`src/rtl/dmfb_disp_pkg.sv`:
```
`default_nettype none
// ----------------------------------------------------------------------------
// dmfb_disp_pkg : shared digit-display types (digit code, blank code, FSM states)
// Rev 1.0
// ----------------------------------------------------------------------------
package dmfb_disp_pkg;

  typedef logic [3:0] digit_t;

  localparam digit_t DIGIT_BLANK = 4'hF;

  typedef enum logic [1:0] {
    IDLE    = 2'd0,
    CONVERT = 2'd1,
    EMIT    = 2'd2,
    DONE    = 2'd3
  } state_t;

endpackage
`default_nettype wire

```
`src/rtl/bcd_digit_sequencer_if.sv`:
```
`default_nettype none
// ----------------------------------------------------------------------------
// bcd_digit_sequencer_if : request side plus 7-segment digit strobe interface
// Rev 1.0
// ----------------------------------------------------------------------------
interface bcd_digit_sequencer_if #(
  parameter int BIN_W      = 10,
  parameter int NUM_DIGITS = 4
);
  import dmfb_disp_pkg::*;

  logic                  start;
  logic [BIN_W-1:0]      value;
  logic                  busy;
  logic                  act_D;
  digit_t                addr;
  logic [NUM_DIGITS-1:0] digit_sel;
  logic                  done;
  logic                  ovf;

  modport master (
    output start, value,
    input  busy, act_D, addr, digit_sel, done, ovf
  );

  modport slave (
    input  start, value,
    output busy, act_D, addr, digit_sel, done, ovf
  );

endinterface
`default_nettype wire

```
`src/rtl/bcd_digit_sequencer_step.sv`:
```
`default_nettype none
// ----------------------------------------------------------------------------
// bcd_dabble_step : one double-dabble iteration (add-3 correction, then 1-bit shift)
// Rev 1.0
// ----------------------------------------------------------------------------
module bcd_dabble_step #(
  parameter int BIN_W      = 10,
  parameter int NUM_DIGITS = 4
) (
  input  wire logic [4*NUM_DIGITS-1:0] bcd_i,
  input  wire logic [BIN_W-1:0]        shreg_i,
  output logic      [4*NUM_DIGITS-1:0] bcd_o,
  output logic      [BIN_W-1:0]        shreg_o,
  output logic                         carry_o
);

  logic [4*NUM_DIGITS-1:0] w_corr;

  for (genvar g = 0; g < NUM_DIGITS; g++) begin : g_digit
    assign w_corr[4*g +: 4] = (bcd_i[4*g +: 4] >= 4'd5) ? (bcd_i[4*g +: 4] + 4'd3)
                                                         : bcd_i[4*g +: 4];
  end

  // The bit leaving the top digit is worth 10**NUM_DIGITS: it marks overflow.
  assign carry_o = w_corr[4*NUM_DIGITS-1];
  assign bcd_o   = {w_corr[4*NUM_DIGITS-2:0], shreg_i[BIN_W-1]};
  assign shreg_o = shreg_i << 1;

endmodule
`default_nettype wire

```
`src/rtl/bcd_digit_sequencer.sv`:
```
`default_nettype none
// ----------------------------------------------------------------------------
// bcd_digit_sequencer : binary -> BCD by double dabble, digits streamed MS first
// Rev 1.0
// ----------------------------------------------------------------------------
module bcd_digit_sequencer #(
  parameter int BIN_W      = 10,
  parameter int NUM_DIGITS = 4,
  parameter int BLANK_LZ   = 1
) (
  input wire logic              clock,
  input wire logic              resetn,
  bcd_digit_sequencer_if.slave  bus
);
  import dmfb_disp_pkg::*;

  localparam int BCD_W = 4 * NUM_DIGITS;
  localparam int CNT_W = $clog2(BIN_W + 1);
  localparam int IDX_W = $clog2(NUM_DIGITS + 1);
  localparam logic [CNT_W-1:0] CNT_LAST = CNT_W'(BIN_W - 1);
  localparam logic [IDX_W-1:0] IDX_TOP  = IDX_W'(NUM_DIGITS - 1);

  state_t                state_q, state_d;
  logic [BCD_W-1:0]      bcd_q,   bcd_d;
  logic [BIN_W-1:0]      shreg_q, shreg_d;
  logic [CNT_W-1:0]      cnt_q,   cnt_d;
  logic [IDX_W-1:0]      idx_q,   idx_d;
  logic                  ovf_q,   ovf_d;
  logic                  busy_q,  busy_d;
  logic                  act_q,   act_d;
  logic                  done_q,  done_d;
  digit_t                addr_q,  addr_d;
  logic [NUM_DIGITS-1:0] sel_q,   sel_d;

  logic [BCD_W-1:0]      w_step_bcd;
  logic [BIN_W-1:0]      w_step_shreg;
  logic                  w_step_carry;
  logic                  w_lead_zero;

  bcd_dabble_step #(
    .BIN_W      (BIN_W),
    .NUM_DIGITS (NUM_DIGITS)
  ) u_step (
    .bcd_i   (bcd_q),
    .shreg_i (shreg_q),
    .bcd_o   (w_step_bcd),
    .shreg_o (w_step_shreg),
    .carry_o (w_step_carry)
  );

  always_comb begin : p_next_state
    state_d = state_q;
    bcd_d   = bcd_q;
    shreg_d = shreg_q;
    cnt_d   = cnt_q;
    idx_d   = idx_q;
    ovf_d   = ovf_q;
    unique case (state_q)
      IDLE: begin
        if (bus.start) begin
          state_d = CONVERT;
          bcd_d   = '0;
          shreg_d = bus.value;
          cnt_d   = '0;
          ovf_d   = 1'b0;
        end
      end
      CONVERT: begin
        bcd_d   = w_step_bcd;
        shreg_d = w_step_shreg;
        ovf_d   = ovf_q | w_step_carry;
        cnt_d   = cnt_q + 1'b1;
        if (cnt_q == CNT_LAST) begin
          state_d = EMIT;
          idx_d   = IDX_TOP;
        end
      end
      EMIT: begin
        if (idx_q == '0) state_d = DONE;
        else             idx_d   = idx_q - 1'b1;
      end
      DONE:    state_d = IDLE;
      default: state_d = IDLE;
    endcase
  end

  // Outputs are decoded from next-state values so they can be registered
  // alongside the state; the first digit therefore sees the final dabble step.
  always_comb begin : p_outputs
    busy_d      = (state_d != IDLE);
    act_d       = (state_d == EMIT);
    done_d      = (state_d == DONE);
    sel_d       = '0;
    addr_d      = addr_q;
    w_lead_zero = 1'b1;
    for (int i = 0; i < NUM_DIGITS; i++) begin
      if (i >= int'(idx_d) && bcd_d[4*i +: 4] != 4'd0) w_lead_zero = 1'b0;
    end
    if (state_d == EMIT) begin
      sel_d  = NUM_DIGITS'(1) << idx_d;
      addr_d = bcd_d[4*idx_d +: 4];
      if (BLANK_LZ != 0 && idx_d != '0 && w_lead_zero) addr_d = DIGIT_BLANK;
    end
  end

  always_ff @(posedge clock or negedge resetn) begin
    if (!resetn) begin
      state_q <= IDLE;
      bcd_q   <= '0;
      shreg_q <= '0;
      cnt_q   <= '0;
      idx_q   <= '0;
      ovf_q   <= 1'b0;
      busy_q  <= 1'b0;
      act_q   <= 1'b0;
      done_q  <= 1'b0;
      addr_q  <= DIGIT_BLANK;
      sel_q   <= '0;
    end else begin
      state_q <= state_d;
      bcd_q   <= bcd_d;
      shreg_q <= shreg_d;
      cnt_q   <= cnt_d;
      idx_q   <= idx_d;
      ovf_q   <= ovf_d;
      busy_q  <= busy_d;
      act_q   <= act_d;
      done_q  <= done_d;
      addr_q  <= addr_d;
      sel_q   <= sel_d;
    end
  end

  assign bus.busy      = busy_q;
  assign bus.act_D     = act_q;
  assign bus.addr      = addr_q;
  assign bus.digit_sel = sel_q;
  assign bus.done      = done_q;
  assign bus.ovf       = ovf_q;

endmodule
`default_nettype wire
```
`src/flat_wrapper.sv`:
```
// flat-port wrapper written by rule: the top's interface ports become plain ports
module bcd_digit_sequencer_flat import dmfb_disp_pkg::*;
#(
  parameter int BIN_W      = 10,
  parameter int NUM_DIGITS = 4,
  parameter int BLANK_LZ   = 1
)
  (clock, resetn, bus_start, bus_value, bus_busy, bus_act_D, bus_addr, bus_digit_sel, bus_done, bus_ovf);
  bcd_digit_sequencer_if #(.BIN_W(BIN_W), .NUM_DIGITS(NUM_DIGITS)) bus_i ();
  input wire logic clock;
  input wire logic resetn;
  input wire logic [$bits(bus_i.start)-1:0] bus_start;
  input wire logic [$bits(bus_i.value)-1:0] bus_value;
  output wire logic [$bits(bus_i.busy)-1:0] bus_busy;
  output wire logic [$bits(bus_i.act_D)-1:0] bus_act_D;
  output wire logic [$bits(bus_i.addr)-1:0] bus_addr;
  output wire logic [$bits(bus_i.digit_sel)-1:0] bus_digit_sel;
  output wire logic [$bits(bus_i.done)-1:0] bus_done;
  output wire logic [$bits(bus_i.ovf)-1:0] bus_ovf;
  assign bus_i.start = bus_start;
  assign bus_i.value = bus_value;
  assign bus_busy = bus_i.busy;
  assign bus_act_D = bus_i.act_D;
  assign bus_addr = bus_i.addr;
  assign bus_digit_sel = bus_i.digit_sel;
  assign bus_done = bus_i.done;
  assign bus_ovf = bus_i.ovf;
  bcd_digit_sequencer #(.BIN_W(BIN_W), .NUM_DIGITS(NUM_DIGITS), .BLANK_LZ(BLANK_LZ)) u_core (.clock(clock), .resetn(resetn), .bus(bus_i));
endmodule
```
`config.mk`:
```
export PLATFORM = asap7
export DESIGN_NAME = bcd_digit_sequencer_flat
export DESIGN_NICKNAME = d
export VERILOG_FILES = /design/src/rtl/dmfb_disp_pkg.sv /design/src/rtl/bcd_digit_sequencer_if.sv /design/src/rtl/bcd_digit_sequencer_step.sv /design/src/rtl/bcd_digit_sequencer.sv /design/src/flat_wrapper.sv
export SDC_FILE = /design/constraint.sdc
export NUM_CORES = 1
export LEC_CHECK = 0
export BUFFER_PORTS_ARGS = -buffer_cell BUFx2_ASAP7_75t_R
export CAP_MARGIN = 30
export CORE_ASPECT_RATIO = 1.1
export CORE_UTILIZATION = 65
export CORNER = WC
export DETAILED_ROUTE_END_ITERATION = 16
export GPL_ROUTABILITY_DRIVEN = 0
export GPL_TIMING_DRIVEN = 0
export PLACE_DENSITY = 0.87
export SETUP_SLACK_MARGIN = 10.0
export SYNTH_ARGS = -nofsm -noshare
export SYNTH_HDL_FRONTEND = slang
export SYNTH_SLANG_ARGS = --single-unit
```
`constraint.sdc`:
```
# times in ps, capacitances in fF
create_clock -name clock -period 750 [get_ports clock]
set_input_delay 112.5 -clock clock [delete_from_list [all_inputs] [get_ports clock]]
set_output_delay 112.5 -clock clock [all_outputs]
set_load 0.5 [all_outputs]
```
; ---- After elaboration in Yosys (flattened, before gate mapping)
; Cells that the tools add are included.
[totals]
register_bits = 47
wordCells = 75
output_inout_bits = 12
[classes]
n_lt_le_gt_ge = 8
bitwise_logic = 1
shift = 2
n_reduce_logical = 15
n_addsub = 6
eq_ne = 7
muxes = 25
[op_table]
columns = op, count
row1 = case mux 16 bit (2 select lines), 1
row2 = 2-to-1 mux 4 bit, 7
row3 = case mux 10 bit (2 select lines), 1
row4 = adder 4 x 2 -> 4 bit (second input constant), 4
row5 = greater-or-equal comparator 4 x 3 -> 1 bit (second input constant), 4
row6 = 2-to-1 mux 16 bit, 1
row7 = nonzero test 4 bit, 4
row8 = variable part select 16 x 6 -> 4 bit, 1
row9 = 2-to-1 mux 10 bit, 1
row10 = equality test 2 bit (second input constant), 4
row11 = case mux 2 bit (4 select lines), 1
row12 = case mux 4 bit (2 select lines), 1
row13 = greater-or-equal comparator 1 x 3 -> 1 bit (first input constant), 2
row14 = greater-or-equal comparator 2 x 3 -> 1 bit (first input constant), 2
row15 = 2-to-1 mux 2 bit, 3
row16 = 2-to-1 mux 3 bit, 2
row17 = case mux 3 bit (2 select lines), 1
row18 = logical AND 1 bit, 5
row19 = 2-to-1 mux 1 bit, 5
row20 = adder 4 x 1 -> 4 bit (second input constant), 1
row21 = equality test 4 bit (second input constant), 1
row22 = nonzero test 2 bit, 2
row23 = << shifter 1 x 3 -> 4 bit (first input constant), 1
row24 = logical NOT 3 bit, 1
row25 = 8 further kinds, 8

; ---- Logic depth before layout (Yosys ltp)
; Gate-level depths: netlist of run 1.
[logic_depth]
ltp_word = 11
depth_mapped = 10
mapped_depth_nobuf = 8

; ---- By module
; A second synthesis of run 1 with hierarchy kept.
[hier_totals]
cells_unflattened = 303
area_unflattened_um2 = 41.261
[modules_own_cells]
columns = mod, cells_per_inst, area_per_inst_um2, instances, seq_area_each_um2
row1 = bcd_digit_sequencer, 239, 35.167, 1, 17.817
row2 = bcd_dabble_step, 64, 6.094, 1, 0.000

; ---- Worst setup path after synthesis of run 1
; Ideal clock, no wire load.
[synth_path]
path_type = register to register
start = register u_core.state_q[0]
end = register u_core.addr_q[0] (netlist: u_core.bus.addr[0])
path_stages_with_launch = 8
setup_time_ps = 39.3
arrival_time_ps = 463.0
required_time_ps = 710.7
n_path_buf = 1
path_slack_ps = 247.6
cell_sequence = DFFASRHQNx1 -> BUFx6f -> OR5x1 -> AO221x2 -> OR2x2 -> OR4x1 -> AO222x2 -> AOI22x1
[synth_via]
elab_chain_cells = 10
word_cells_on_any_way = 31
cone_classes = order compare: 4 / eq/ne: 4 / shift: 1 / mux: 11 / reduce/logical: 11
[synth_rtl]
columns = item, line_no
row1 = "start, declared", bcd_digit_sequencer.sv:23  ; state_t state_q, state_d;
row2 = "start signal, assigned", bcd_digit_sequencer.sv:120  ; state_q <= state_d;
row3 = equality test 2 bit (tied with other cells), bcd_digit_sequencer.sv:58  ; unique case (state_q)
row4 = case mux 3 bit (2 select lines) / case mux 16 bit (2 select lines) (equally long branches), bcd_digit_sequencer.sv:58
row5 = greater-or-equal comparator 1 x 3 -> 1 bit / nonzero test 4 bit (equally long branches), bcd_digit_sequencer.sv:97  ; if (i >= int'(idx_d) && bcd_d[4*i +: 4] != 4'd0) w_lead_zero = 1'b0;
row6 = logical AND 1 bit, bcd_digit_sequencer.sv:97
row7 = 2-to-1 mux 1 bit (4 in series), bcd_digit_sequencer.sv:97
row8 = logical AND 1 bit, bcd_digit_sequencer.sv:102  ; if (BLANK_LZ != 0 && idx_d != '0 && w_lead_zero) addr_d = DIGIT_BLANK;
row9 = 2-to-1 mux 4 bit, bcd_digit_sequencer.sv:102
row10 = "end signal, assigned", bcd_digit_sequencer.sv:129  ; addr_q <= addr_d;
row11 = "end, declared", bcd_digit_sequencer.sv:32  ; digit_t addr_q, addr_d;
; Several ways; a longest one is shown, not always the timed one.
; A chain may end at the register's enable or synchronous reset.

; ---- Worst setup path in the final report of run 1
[layout_path]
start = register u_core.cnt_q[2]
end = register u_core.addr_q[2] (netlist: u_core.bus.addr[2])
[layout_via]
elab_chain_cells = 11
word_cells_on_any_way = 22
cone_classes = order compare: 4 / eq/ne: 2 / shift: 1 / mux: 9 / reduce/logical: 6
[layout_rtl]
columns = item, line_no
row1 = "start, declared", bcd_digit_sequencer.sv:26  ; logic [CNT_W-1:0] cnt_q, cnt_d;
row2 = "start signal, assigned", bcd_digit_sequencer.sv:123  ; cnt_q <= cnt_d;
row3 = equality test 4 bit (*), bcd_digit_sequencer.sv:73  ; if (cnt_q == CNT_LAST) begin
row4 = 2-to-1 mux 3 bit, bcd_digit_sequencer.sv:73
row5 = case mux 3 bit (2 select lines), bcd_digit_sequencer.sv:58
row6 = greater-or-equal comparator 1 x 3 -> 1 bit, bcd_digit_sequencer.sv:97
row7 = logical AND 1 bit, bcd_digit_sequencer.sv:97
row8 = 2-to-1 mux 1 bit (4 in series), bcd_digit_sequencer.sv:97
row9 = logical AND 1 bit, bcd_digit_sequencer.sv:102
row10 = 2-to-1 mux 4 bit, bcd_digit_sequencer.sv:102
; Mark *: on every way between the ends. The rest lies on a longest branch, timed or not.

==> reports/metrics.yaml, run 1 <==
power:
  p_clk_frac: 0.099
  power_w: 0.000306
  switching_share: 0.410
  power_density_nw_per_um2: 6560
  switchingPower_w: 0.000125
  seq_power_share: 0.340
  p_leak_nw: 451
  combPwrFrac: 0.561
  p_int_w: 0.000180
  peakVddDrop_mv: 1.84
critical_path:
  regToRegEndpoint: "u_core.bus.addr[2]"
  r2r_start: "u_core.cnt_q[2]"
  crit_path_start_kind: "flip-flop"
  required_ps: 805
  crit_type: "reg2reg"
  rrSetupSlack_ps: 210
  crit_path_start: "u_core.cnt_q[2]"
  cp_data_arrival_time_ps: 594
  cp-end-kind: "flip-flop"
  worst-path-max-fanout: 7
  worst_r2r_path_depth: 7
cells_and_area:
  drive_gt1_frac: 0.263
  num_antenna_cells: 0
  nets: 369
  area_delta_synth_final_pct: 16.8
synthesis:
  synth.most_common_cell: "DFFASRHQNx1"
  ys.warnings.count: 1
  ys_ff_latch: 47
  avgSynthCellArea_um2: 0.144
  syn_area_um2: 39.9
  synth_top_cell_by_area: "DFFASRHQNx1"
  async_flop_share: 1.00
  synth_cell_types: 36
  synth_common_cells: "DFFASRHQNx1, AO21x1, INVx1"
  yosysSeqAreaShare: 0.447
  ys.flop_type: "DFFASRHQNx1"
  synth_top_area_share: 0.447
  synth_area_leaders: "DFFASRHQNx1, AO21x1, AOI22x1, INVx1, BUFx2"
  syn_inst: 277
route:
  vias_per_cell: 6.68
  wl_um: 703
  drtPass1Iterations: 4
  wire_per_inst_um: 1.69
  wl_m4_um: 81
  drc: 0
  drt_iter0_markers: 73
  detail-route-antenna-nets: 0
  dr_wl_m3_um: 387
  route.layer.m2.wl_um: 217
  vias: 2787
floorplan:
  ios: 25
  die_w_um: 9.47
  die_y_um: 10.2
  start_util: 0.666
  core_um2: 59.9
  dieArea_um2: 96.7
  rows: 30
timing:
  finalHoldViolCount: 0
  finalSetupViolCount: 0
  timing.fmax_ghz: 1.85
  worst_pin_slew_ps: 163
  final.period_utilization: 0.719
  period_needed_ps: 540
  fin_setup_tns_ps: 0
  slew_headroom: 0.492
  rsz0062_at_grt: "false"
  finClkSkew_ps: 10.3
  slew_violations: 0
clock_network:
  htreeDepth: 2
  cts.path.max_buffers: 2
  cts_tree: "done"
  clk_pin_slew_ps: 71
  cts_resized: 0
  cts_setup_buffers: 0
  cts.sinks: 47
  clock_latency_ps: 87
  numCtsBuffers: 5
  cts.hold.buffers_added: 0
  root_buffer: "BUFx2"
flow_run:
  cap_violations: 0
global_routing:
  grt-ovfl-total: 0
  grt_pass1_wl_um: 1160
  grt_start_max_net_pins: 48
  grt_pass1_vias: 2592
  grt_usage: 0.0950
min_path:
  holdCritPathClass: "in2async"
outcome:
  outcome: "completed"
placed_design:
  dp_hpwl_um: 534
  io_buffers: 24
[power groups by stage]
stage	sequential [W]	combinational [W]	clock (W)
detailed placement	0.000105	0.000169	0
finish	0.000104	0.000172	0.0000302
global route	0.000105	0.000179	0.0000319
CTS	0.000104	0.000170	0.0000303
floorplan	0.000102	0.000148	0
global placement	0.000105	0.000167	0
[cell usage in the layout (no fill, tap or decap)]
| master | Yosys | final |
|---|---|---|
| OAI22x1 | 6 | 6 |
| AND5x2 | 1 | 1 |
| BUFx3 | 7 | 7 |
| OAI21x1 | 8 | 8 |
| AOI21x1 | 6 | 6 |
| BUFx6f | 3 | 3 |
| BUFx2 | 17 | 46 |
| NAND2x1 | 13 | 13 |
| AOI22x1 | 13 | 13 |
| AO221x2 | 1 | 1 |
| DFFASRHQNx1 | 47 | 47 |
| OR5x1 | 1 | 1 |
| XOR2x2 | 1 | 1 |
| AND2x2 | 11 | 11 |
| OR3x1 | 6 | 6 |
| INVx5 | 0 | 1 |
| XNOR2x2 | 2 | 2 |
| AND5x1 | 3 | 3 |
| OR4x1 | 7 | 7 |
| AO221x1 | 2 | 2 |
| AO222x2 | 2 | 2 |
| AND3x1 | 7 | 7 |
| INVx3 | 1 | 2 |
| AO21x1 | 35 | 35 |
| BUFx10 | 0 | 2 |
| INVx2 | 1 | 1 |
| INVx1 | 34 | 34 |
| BUFx12 | 0 | 1 |
| NOR2x1 | 11 | 11 |
| NAND2x2 | 1 | 1 |
| XNOR2x1 | 2 | 2 |
| OA211x2 | 1 | 1 |
| AOI221x1 | 4 | 4 |
| TIEHIx1 | 1 | 47 |
| AND4x1 | 4 | 4 |
| AO22x1 | 1 | 1 |
| AO32x1 | 6 | 6 |
| OR2x2 | 6 | 6 |
| OA21x2 | 5 | 5 |
[state kept, by name, indices dropped and copies added (netlist names)]
signal / cells
u_core.bus.ovf: 1
u_core.bus.busy: 1
u_core.cnt_q: 4
u_core.bcd_q: 16
u_core.bus.act_D: 1
u_core.bus.digit_sel: 4
u_core.shreg_q: 10
u_core.state_q: 2
u_core.idx_q: 3
u_core.bus.done: 1
u_core.bus.addr: 4
[how the worst max path moves through the flow]
stage,depth (start not counted),to,slack [ps]
after global routing,7,u_core.bus.addr[2],194
final,7,u_core.bus.addr[2],210
after CTS,7,u_core.bus.addr[2],212
after detailed placement,7,u_core.bus.addr[2],225
after floorplan,7,u_core.bus.addr[0],248
after global placement,7,u_core.bus.addr[0],229
[area by class of cell]
class                   count  area [µm²]
plain buffers              27        2.29
clock buffers               6       0.569
clock inverters             2       0.175
fillers                   298        13.3
inverters                  36        1.62
multi-input cells         166        18.1
flip-flops and latches     47        17.8
well taps                  60        1.75
tie cells                  47        2.06
repair buffers             26        2.19
[cell families (layout without fill, tap and decap cells)]
| family | after synthesis | count (layout) | synth area share |
|---|---|---|---|
| flip-flops | 47 | 47 | 0.447 |
| XOR/XNOR | 5 | 5 | 0.0208 |
| AND/OR/NAND/NOR | 71 | 71 | 0.169 |
| AO/OA/AOI/OAI | 90 | 90 | 0.264 |
| other | 1 | 47 | 0.00110 |
| buffers and inverters | 63 | 97 | 0.0980 |
[per-stage QoR]
step / std cells / worst slack (ps) / area [µm²] / util / hold slack (ps)
after detailed placement: 407 / 225 / 45.4 / 0.758 / 83.2
after global routing: 417 / 194 / 46.6 / 0.777 / 12.0
after CTS: 415 / 212 / 46.1 / 0.770 / 43.7
final: 417 / 210 / 46.6 / 0.777 / 19.3
after floorplan: 323 / 248 / 41.9 / - / 69.7
after global placement: 407 / 229 / 45.4 / 0.758 / 83.2
[per-layer routing]
layer  up-vias  GRT usage  share of wire
M1        1067          -              -
M2        1523      0.186           0.31
M3         180      0.221           0.55
M4          17     0.0287           0.12
M5           0     0.0236          0.023
M6           0          0              0
M7           -          0              0
[critical path, cell delays in order (launching register included)]
cell and delay (ps):
DFFASRHQNx1 123, INVx1 28, OR5x1 78, AO221x2 71
OR2x2 45, OR4x1 60, AO222x2 77, AOI22x1 27
Power figures use the tool's default switching activity.
==> run 2, diff against run 1 <==
--- a/config.mk
+++ b/config.mk
@@ -5,15 +5,16 @@
 export SDC_FILE = /design/constraint.sdc
 export NUM_CORES = 1
 export LEC_CHECK = 0
+export ABC_AREA = 1
 export BUFFER_PORTS_ARGS = -buffer_cell BUFx2_ASAP7_75t_R
 export CAP_MARGIN = 30
 export CORE_ASPECT_RATIO = 1.1
-export CORE_UTILIZATION = 65
+export CORE_UTILIZATION = 60
 export CORNER = WC
 export DETAILED_ROUTE_END_ITERATION = 16
 export GPL_ROUTABILITY_DRIVEN = 0
 export GPL_TIMING_DRIVEN = 0
-export PLACE_DENSITY = 0.87
+export PLACE_DENSITY = 0.82
 export SETUP_SLACK_MARGIN = 10.0
 export SYNTH_ARGS = -nofsm -noshare
 export SYNTH_HDL_FRONTEND = slang
==> constraint.sdc (replaced) <==
# times in ps, capacitances in fF
create_clock -name clock -period 560 [get_ports clock]
set_input_delay 84 -clock clock [delete_from_list [all_inputs] [get_ports clock]]
set_output_delay 84 -clock clock [all_outputs]
set_load 0.5 [all_outputs]
==> run 2 against run 1 <==
- fmax is 1.5% higher
- first-iteration DRC count decreased by 21%
- area after synthesis is 2.9% higher
- critical endpoint is now u_core.bus.addr[3]
- largest cell class unchanged
- largest power group unchanged
==> reports/metrics.yaml, run 2 <==
global_routing:
  grt_pass1_vias: 2652
  grt_start_max_net_pins: 22
  grt-ovfl-total: 0
  grt_usage: 0.0879
  grt_pass1_wl_um: 1190
critical_path:
  rrSetupSlack_ps: 28
  r2r_start: "u_core.idx_q[0]"
  cp-end-kind: "flip-flop"
  cp_data_arrival_time_ps: 585
  required_ps: 613
  crit_path_start_kind: "flip-flop"
  worst-path-max-fanout: 7
  worst_r2r_path_depth: 11
  crit_path_start: "u_core.idx_q[0]"
  crit_type: "reg2reg"
synthesis:
  synth_common_cells: "INVx1, DFFASRHQNx1, NOR2x1"
  ys.warnings.count: 1
  synth_cell_types: 29
  ys.flop_type: "DFFASRHQNx1"
  ys_ff_latch: 47
  yosysSeqAreaShare: 0.434
  synth_area_leaders: "DFFASRHQNx1, NOR2x1, OAI21x1, AOI21x1, INVx1"
  synth_top_cell_by_area: "DFFASRHQNx1"
  synth_top_area_share: 0.434
  async_flop_share: 1.00
  avgSynthCellArea_um2: 0.140
  syn_area_um2: 41.0
  syn_inst: 294
  synth.most_common_cell: "INVx1"
cells_and_area:
  final_common_cell: "BUFx2"
  nets: 402
  drive_gt1_frac: 0.259
  fillers: 338
  largest_reg_flops: 16
  num_antenna_cells: 0
  final_cell_mix: "BUFx2, INVx1, DFFASRHQNx1, TIEHIx1, NOR2x1"
  area_delta_synth_final_pct: 19.9
  final_area_um2: 49.2
  top_regs: "u_core.bcd_q x16, u_core.shreg_q x10"
  largest_register: "u_core.bcd_q"
  register_area_um2: 17.8
  multi_input_area_um2: 19.7
timing:
  period_needed_ps: 532
  slew_headroom: 0.560
  finalSetupViolCount: 0
  worst_pin_slew_ps: 141
  final.period_utilization: 0.949
  rsz0062_at_grt: "false"
  finalHoldViolCount: 0
  finClkSkew_ps: 9.68
  timing.fmax_ghz: 1.88
  slew_violations: 0
  fin_hold_ws_ps: 13.7
clock_network:
  clock_latency_ps: 84
  cts.path.max_buffers: 2
  clk_pin_slew_ps: 61
  numCtsBuffers: 5
  cts_tree: "done"
  root_buffer: "BUFx2"
  cts.sinks: 47
  htreeDepth: 2
power:
  p_leak_nw: 451
  power_w: 0.000498
  power_density_nw_per_um2: 10100
  peakVddDrop_mv: 2.96
floorplan:
  die_w_um: 9.89
  rows: 31
  die_y_um: 10.7
  start_util: 0.626
  dieArea_um2: 106
  core_um2: 65.5
  ios: 25
route:
  vias_per_cell: 6.13
  drtPass1Iterations: 4
  wire_per_inst_um: 1.56
  vias: 2770
  detail-route-antenna-nets: 0
  drc: 0
  drt_iter0_markers: 58
  wl_um: 704
flow_run:
  cap_violations: 0
placed_design:
  io_buffers: 24
  postPlaceCellArea_um2: 47.1
  dp_hpwl_um: 537
outcome:
  outcome: "completed"
min_path:
  holdCritPathClass: "in2async"
[run 2: path summary, 6_finish.rpt]
| check | to |
|---|---|
| worst max-delay path | u_core.bus.addr[3] |
| worst min-delay path | u_core.idx_q[1] |
| worst max register to register | u_core.bus.addr[3] |
| worst min register to register | u_core.bcd_q[0] |
| max in group asynchronous | u_core.cnt_q[3] |
| min in group clock | u_core.shreg_q[0] |
[run 2: repair_timing]
| action | CTS | global route |
|---|---|---|
| pin swaps | 2 | 4 |
| hold endpoints to repair | 5 | 0 |
| gates cloned | 2 | 0 |
| setup buffers | 4 | 9 |
| setup endpoints to repair | 4 | 4 |
| resized for setup | 1 | 2 |
| hold buffers | 1 | 0 |
[run 2: routing by layer]
metal	global-route usage	wire length [µm]	vias to the layer above
M5	0.0223	17	0
M7	0	0	-
M1	-	-	1082
M3	0.205	390	140
M4	0.0188	54	20
M6	0	0	0
M2	0.178	242	1528
[run 2: critical path: stages (launching register included)]
cell         delay, ps
DFFASRHQNx1        100
BUFx2               55
NAND3x1             48
NOR2x2              31
AOI21x1             37
NAND2x2             33
AOI21x1             46
BUFx6f              46
NAND2x2             13
OAI21x1             24
OAI21x1             40
AOI21x1             24
[run 2: cell type report]
cell class | count | area share
buffer | 14 | 0.0225
sequential | 47 | 0.362
timing repair buffer | 41 | 0.0702
tie | 47 | 0.0418
inverter | 54 | 0.0510
tap | 62 | 0.0368
multi-input combinational | 179 | 0.401
clock buffer | 8 | 0.0145
[run 2: cells by family after synthesis]
family	count (synthesis)	synth area share
buffers and inverters	68	0.0870
xor gates and xnor gates	10	0.0391
AOI/OAI and AO/OA	79	0.229
other	1	0.00107
DFF	47	0.434
and+or+nand+nor	89	0.209
[run 2: per-stage QoR]
stage | std cells | util | worst slack, ps | setup TNS, ps
final | 452 | 0.751 | 28.4 | 0
after global routing | 452 | 0.751 | 12.1 | 0
after CTS | 443 | 0.739 | 12.7 | 0
after detailed placement | 428 | 0.719 | -20.0 | -78.7
after global placement | 426 | 0.711 | -16.9 | -66.2
after floorplan | 340 | - | 35.1 | 0
[run 2: power by group]
| group | leakage [nW] | internal (W) | total, W | switching (W) |
|---|---|---|---|---|
| Clock | 10.8 | 0.0000157 | 0.0000393 | 0.0000236 |
| Combinational | 336 | 0.000133 | 0.000320 | 0.000186 |
| Sequential | 104 | 0.000114 | 0.000139 | 0.0000249 |
| Total | 451 | 0.000263 | 0.000498 | 0.000235 |
==> run 3, diff against run 2 <==
--- a/config.mk
+++ b/config.mk
@@ -9,13 +9,14 @@
 export BUFFER_PORTS_ARGS = -buffer_cell BUFx2_ASAP7_75t_R
 export CAP_MARGIN = 30
 export CORE_ASPECT_RATIO = 1.1
-export CORE_UTILIZATION = 60
+export CORE_UTILIZATION = 61
 export CORNER = WC
 export DETAILED_ROUTE_END_ITERATION = 16
 export GPL_ROUTABILITY_DRIVEN = 0
 export GPL_TIMING_DRIVEN = 0
-export PLACE_DENSITY = 0.82
-export SETUP_SLACK_MARGIN = 10.0
+export PLACE_DENSITY = 0.83
 export SYNTH_ARGS = -nofsm -noshare
 export SYNTH_HDL_FRONTEND = slang
+export SYNTH_HIERARCHICAL = 1
+export SYNTH_MINIMUM_KEEP_SIZE = 0
 export SYNTH_SLANG_ARGS = --single-unit
==> run 3 against run 2 <==
- core utilization fell by 2.6 points
- hold slack lost 2.1 ps
- power grew 13%
- cell area is 8.4% higher
- via count grew 7.6%
- non-clock buffer count increased by 4
- global-route usage fell by 0.56 points
- fmax is 6.0% higher
- register-to-register slack improved by 30 ps
- area after synthesis grew 13%
- combinational power rose by 18%
- critical path type unchanged
- synthesized cell count rose by 20%
==> reports/metrics.yaml, run 3 <==
global_routing:
  grt_usage: 0.0822
  grt_start_max_net_pins: 48
  grt_pass1_wl_um: 1260
  grt-ovfl-total: 0
  grt_pass1_vias: 2955
route:
  wl_um: 723
  drtPass1Iterations: 3
  wire_per_inst_um: 1.45
  detail-route-antenna-nets: 0
  drc: 0
  vias_per_cell: 5.97
  drt_iter0_markers: 33
  vias: 2980
critical_path:
  worst_r2r_path_depth: 9
  regToRegEndpoint: "u_core/bus.addr[0]"
  cp_cell_sequence: "INVx2 -> NOR2x2 -> NOR2x1 -> AOI21x1 -> INVx3 -> NOR2x1 -> NOR2x1 -> NOR2x1 -> AOI21x1"
  cp_data_arrival_time_ps: 559
  cp-end-kind: "flip-flop"
  crit_slowest_cell: "DFFASRHQNx1"
  worst-path-max-fanout: 8
  r2r_start: "u_core/state_q[0]"
  rrSetupSlack_ps: 59
  slowest_delay_ps: 129
  required_ps: 618
  crit_type: "reg2reg"
  crit_top_cell: "NOR2x1"
  crit_path_start_kind: "flip-flop"
floorplan:
  die_y_um: 11.2
  dieArea_um2: 115
  start_util: 0.631
  rows: 33
  die_w_um: 10.3
  core_um2: 73.6
  ios: 25
timing:
  finClkSkew_ps: 10.2
  final.period_utilization: 0.895
  rsz0062_at_grt: "false"
  fin_setup_tns_ps: 0
  slew_headroom: 0.645
  finalSetupViolCount: 0
  slew_violations: 0
  worst_pin_slew_ps: 113
  timing.fmax_ghz: 1.99
  finalHoldViolCount: 0
  period_needed_ps: 501
  fin_hold_ws_ps: 11.6
synthesis:
  yosysSeqAreaShare: 0.383
  synth_area_leaders: "DFFASRHQNx1, OAI21x1, INVx1, AOI21x1, NOR2x1"
  ys.warnings.count: 34
  ys.flop_type: "DFFASRHQNx1"
  syn_inst: 353
  async_flop_share: 1.00
  ys_ff_latch: 47
  synth_cell_types: 33
  synth_top_area_share: 0.383
  synth_common_cells: "INVx1, DFFASRHQNx1, OAI21x1"
  avgSynthCellArea_um2: 0.132
  syn_area_um2: 46.5
  synth_top_cell_by_area: "DFFASRHQNx1"
  synth.most_common_cell: "INVx1"
clock_network:
  cts_setup_buffers: 0
  clock_latency_ps: 86
  cts.sinks: 47
  htreeDepth: 2
  cts.path.max_buffers: 2
  root_buffer: "BUFx2"
  cts_resized: 0
  cts_tree: "done"
  clk_pin_slew_ps: 68
  numCtsBuffers: 5
cells_and_area:
  largest_reg_flops: 16
  nets: 445
  largest_register: "u_core/bcd_q"
  final_common_cell: "INVx1"
  area_delta_synth_final_pct: 14.7
  fillers: 386
  final_cell_mix: "INVx1, BUFx2, DFFASRHQNx1, TIEHIx1, OAI21x1"
  drive_gt1_frac: 0.229
  top_regs: "u_core/bcd_q x16, u_core/shreg_q x10"
  num_antenna_cells: 0
  fin_util: 0.724
power:
  power_density_nw_per_um2: 10600
  p_leak_nw: 480
  power_w: 0.000563
  peakVddDrop_mv: 2.84
placed_design:
  dp_hpwl_um: 575
  io_buffers: 24
min_path:
  holdCritPathClass: "in2async"
outcome:
  outcome: "completed"
flow_run:
  cap_violations: 0
==> run 3: changes by cell type after synthesis, sizes merged, moves of 8 or more <==
cell | previous run | this run
AO22 | 2 | 12
AOI211 | 0 | 8
BUF | 14 | 33
INV | 54 | 67
OAI21 | 27 | 35
==> run 3: worst max-delay path, delay by kind of cell, from the launching register on <==
kind,cells,cell delay [ps]
compound gates,2,85
buf+inv,2,84
flops,1,129
simple gates,5,174
==> run 3: per-layer routing <==
metal | share of wire | wire [µm] | vias up | GRT usage
M2 | 0.37 | 267 | 1623 | 0.173
M7 | 0 | 0 | - | 0
M1 | - | - | 1214 | -
M6 | 0 | 0 | 0 | 0
M4 | 0.064 | 46 | 16 | 0.0177
M5 | 0.021 | 15 | 0 | 0.0203
M3 | 0.54 | 393 | 127 | 0.186
==> run 3: how the worst max path moves through the flow <==
stage          depth (start not counted)  slack (ps)              start                 end
2_1_floorplan                         12         100    u_core/bcd_q[4]  u_core/bus.addr[0]
3_3_place_gp                           9          69  u_core/state_q[0]  u_core/bus.addr[3]
3_5_place_dp                           9          69  u_core/state_q[0]  u_core/bus.addr[1]
4_1_cts                                9          57  u_core/state_q[0]  u_core/bus.addr[2]
5_1_grt                                9          33  u_core/state_q[0]  u_core/bus.addr[1]
6_report                               9          59  u_core/state_q[0]  u_core/bus.addr[0]
==> run 3: per-stage QoR <==
step                std cells  setup WS [ps]  area (µm²)
detailed placement        489           69.3        52.2
global placement          489           69.5        52.2
CTS                       497           57.4        52.9
global route              499           33.4        53.3
finish                    499           58.7        53.3
floorplan                 399            100        48.5
==> run 3: logic make-up (layout without fill, tap and decap cells) <==
logic type | after synthesis | after routing | share of synthesized area
AO/OA/AOI/OAI | 101 | 101 | 0.260
buffers and inverters | 100 | 134 | 0.131
AND/OR/NAND/NOR | 96 | 96 | 0.198
flip-flops | 47 | 47 | 0.383
XOR/XNOR | 7 | 7 | 0.0254
other | 2 | 48 | 0.00188
==> run 3: layout make-up <==
| type | count | area, µm² | area share |
|---|---|---|---|
| Buffer | 33 | 3.03 | 0.0569 |
| Clock buffer | 6 | 0.569 | 0.0107 |
| Clock inverter | 2 | 0.175 | 0.00328 |
| Inverter | 67 | 3.08 | 0.0577 |
| Multi-Input combinational cell | 204 | 22.5 | 0.421 |
| Sequential cell | 47 | 17.8 | 0.334 |
| Tap cell | 66 | 1.92 | 0.0361 |
| Tie cell | 48 | 2.10 | 0.0394 |
| Timing Repair Buffer | 26 | 2.16 | 0.0405 |
==> run 3: repair_timing <==
action	4_1_cts	5_1_grt
setup endpoints to repair	0	0
hold endpoints to repair	0	18
hold buffers	0	1
==> run 3: where the power goes <==
part	leakage [nW]	internal (W)	switching (W)	total (W)
registers	113	0.000126	0.0000170	0.000143
clock network	11.8	0.0000148	0.0000257	0.0000405
logic	355	0.000161	0.000217	0.000379
total	480	0.000302	0.000260	0.000563
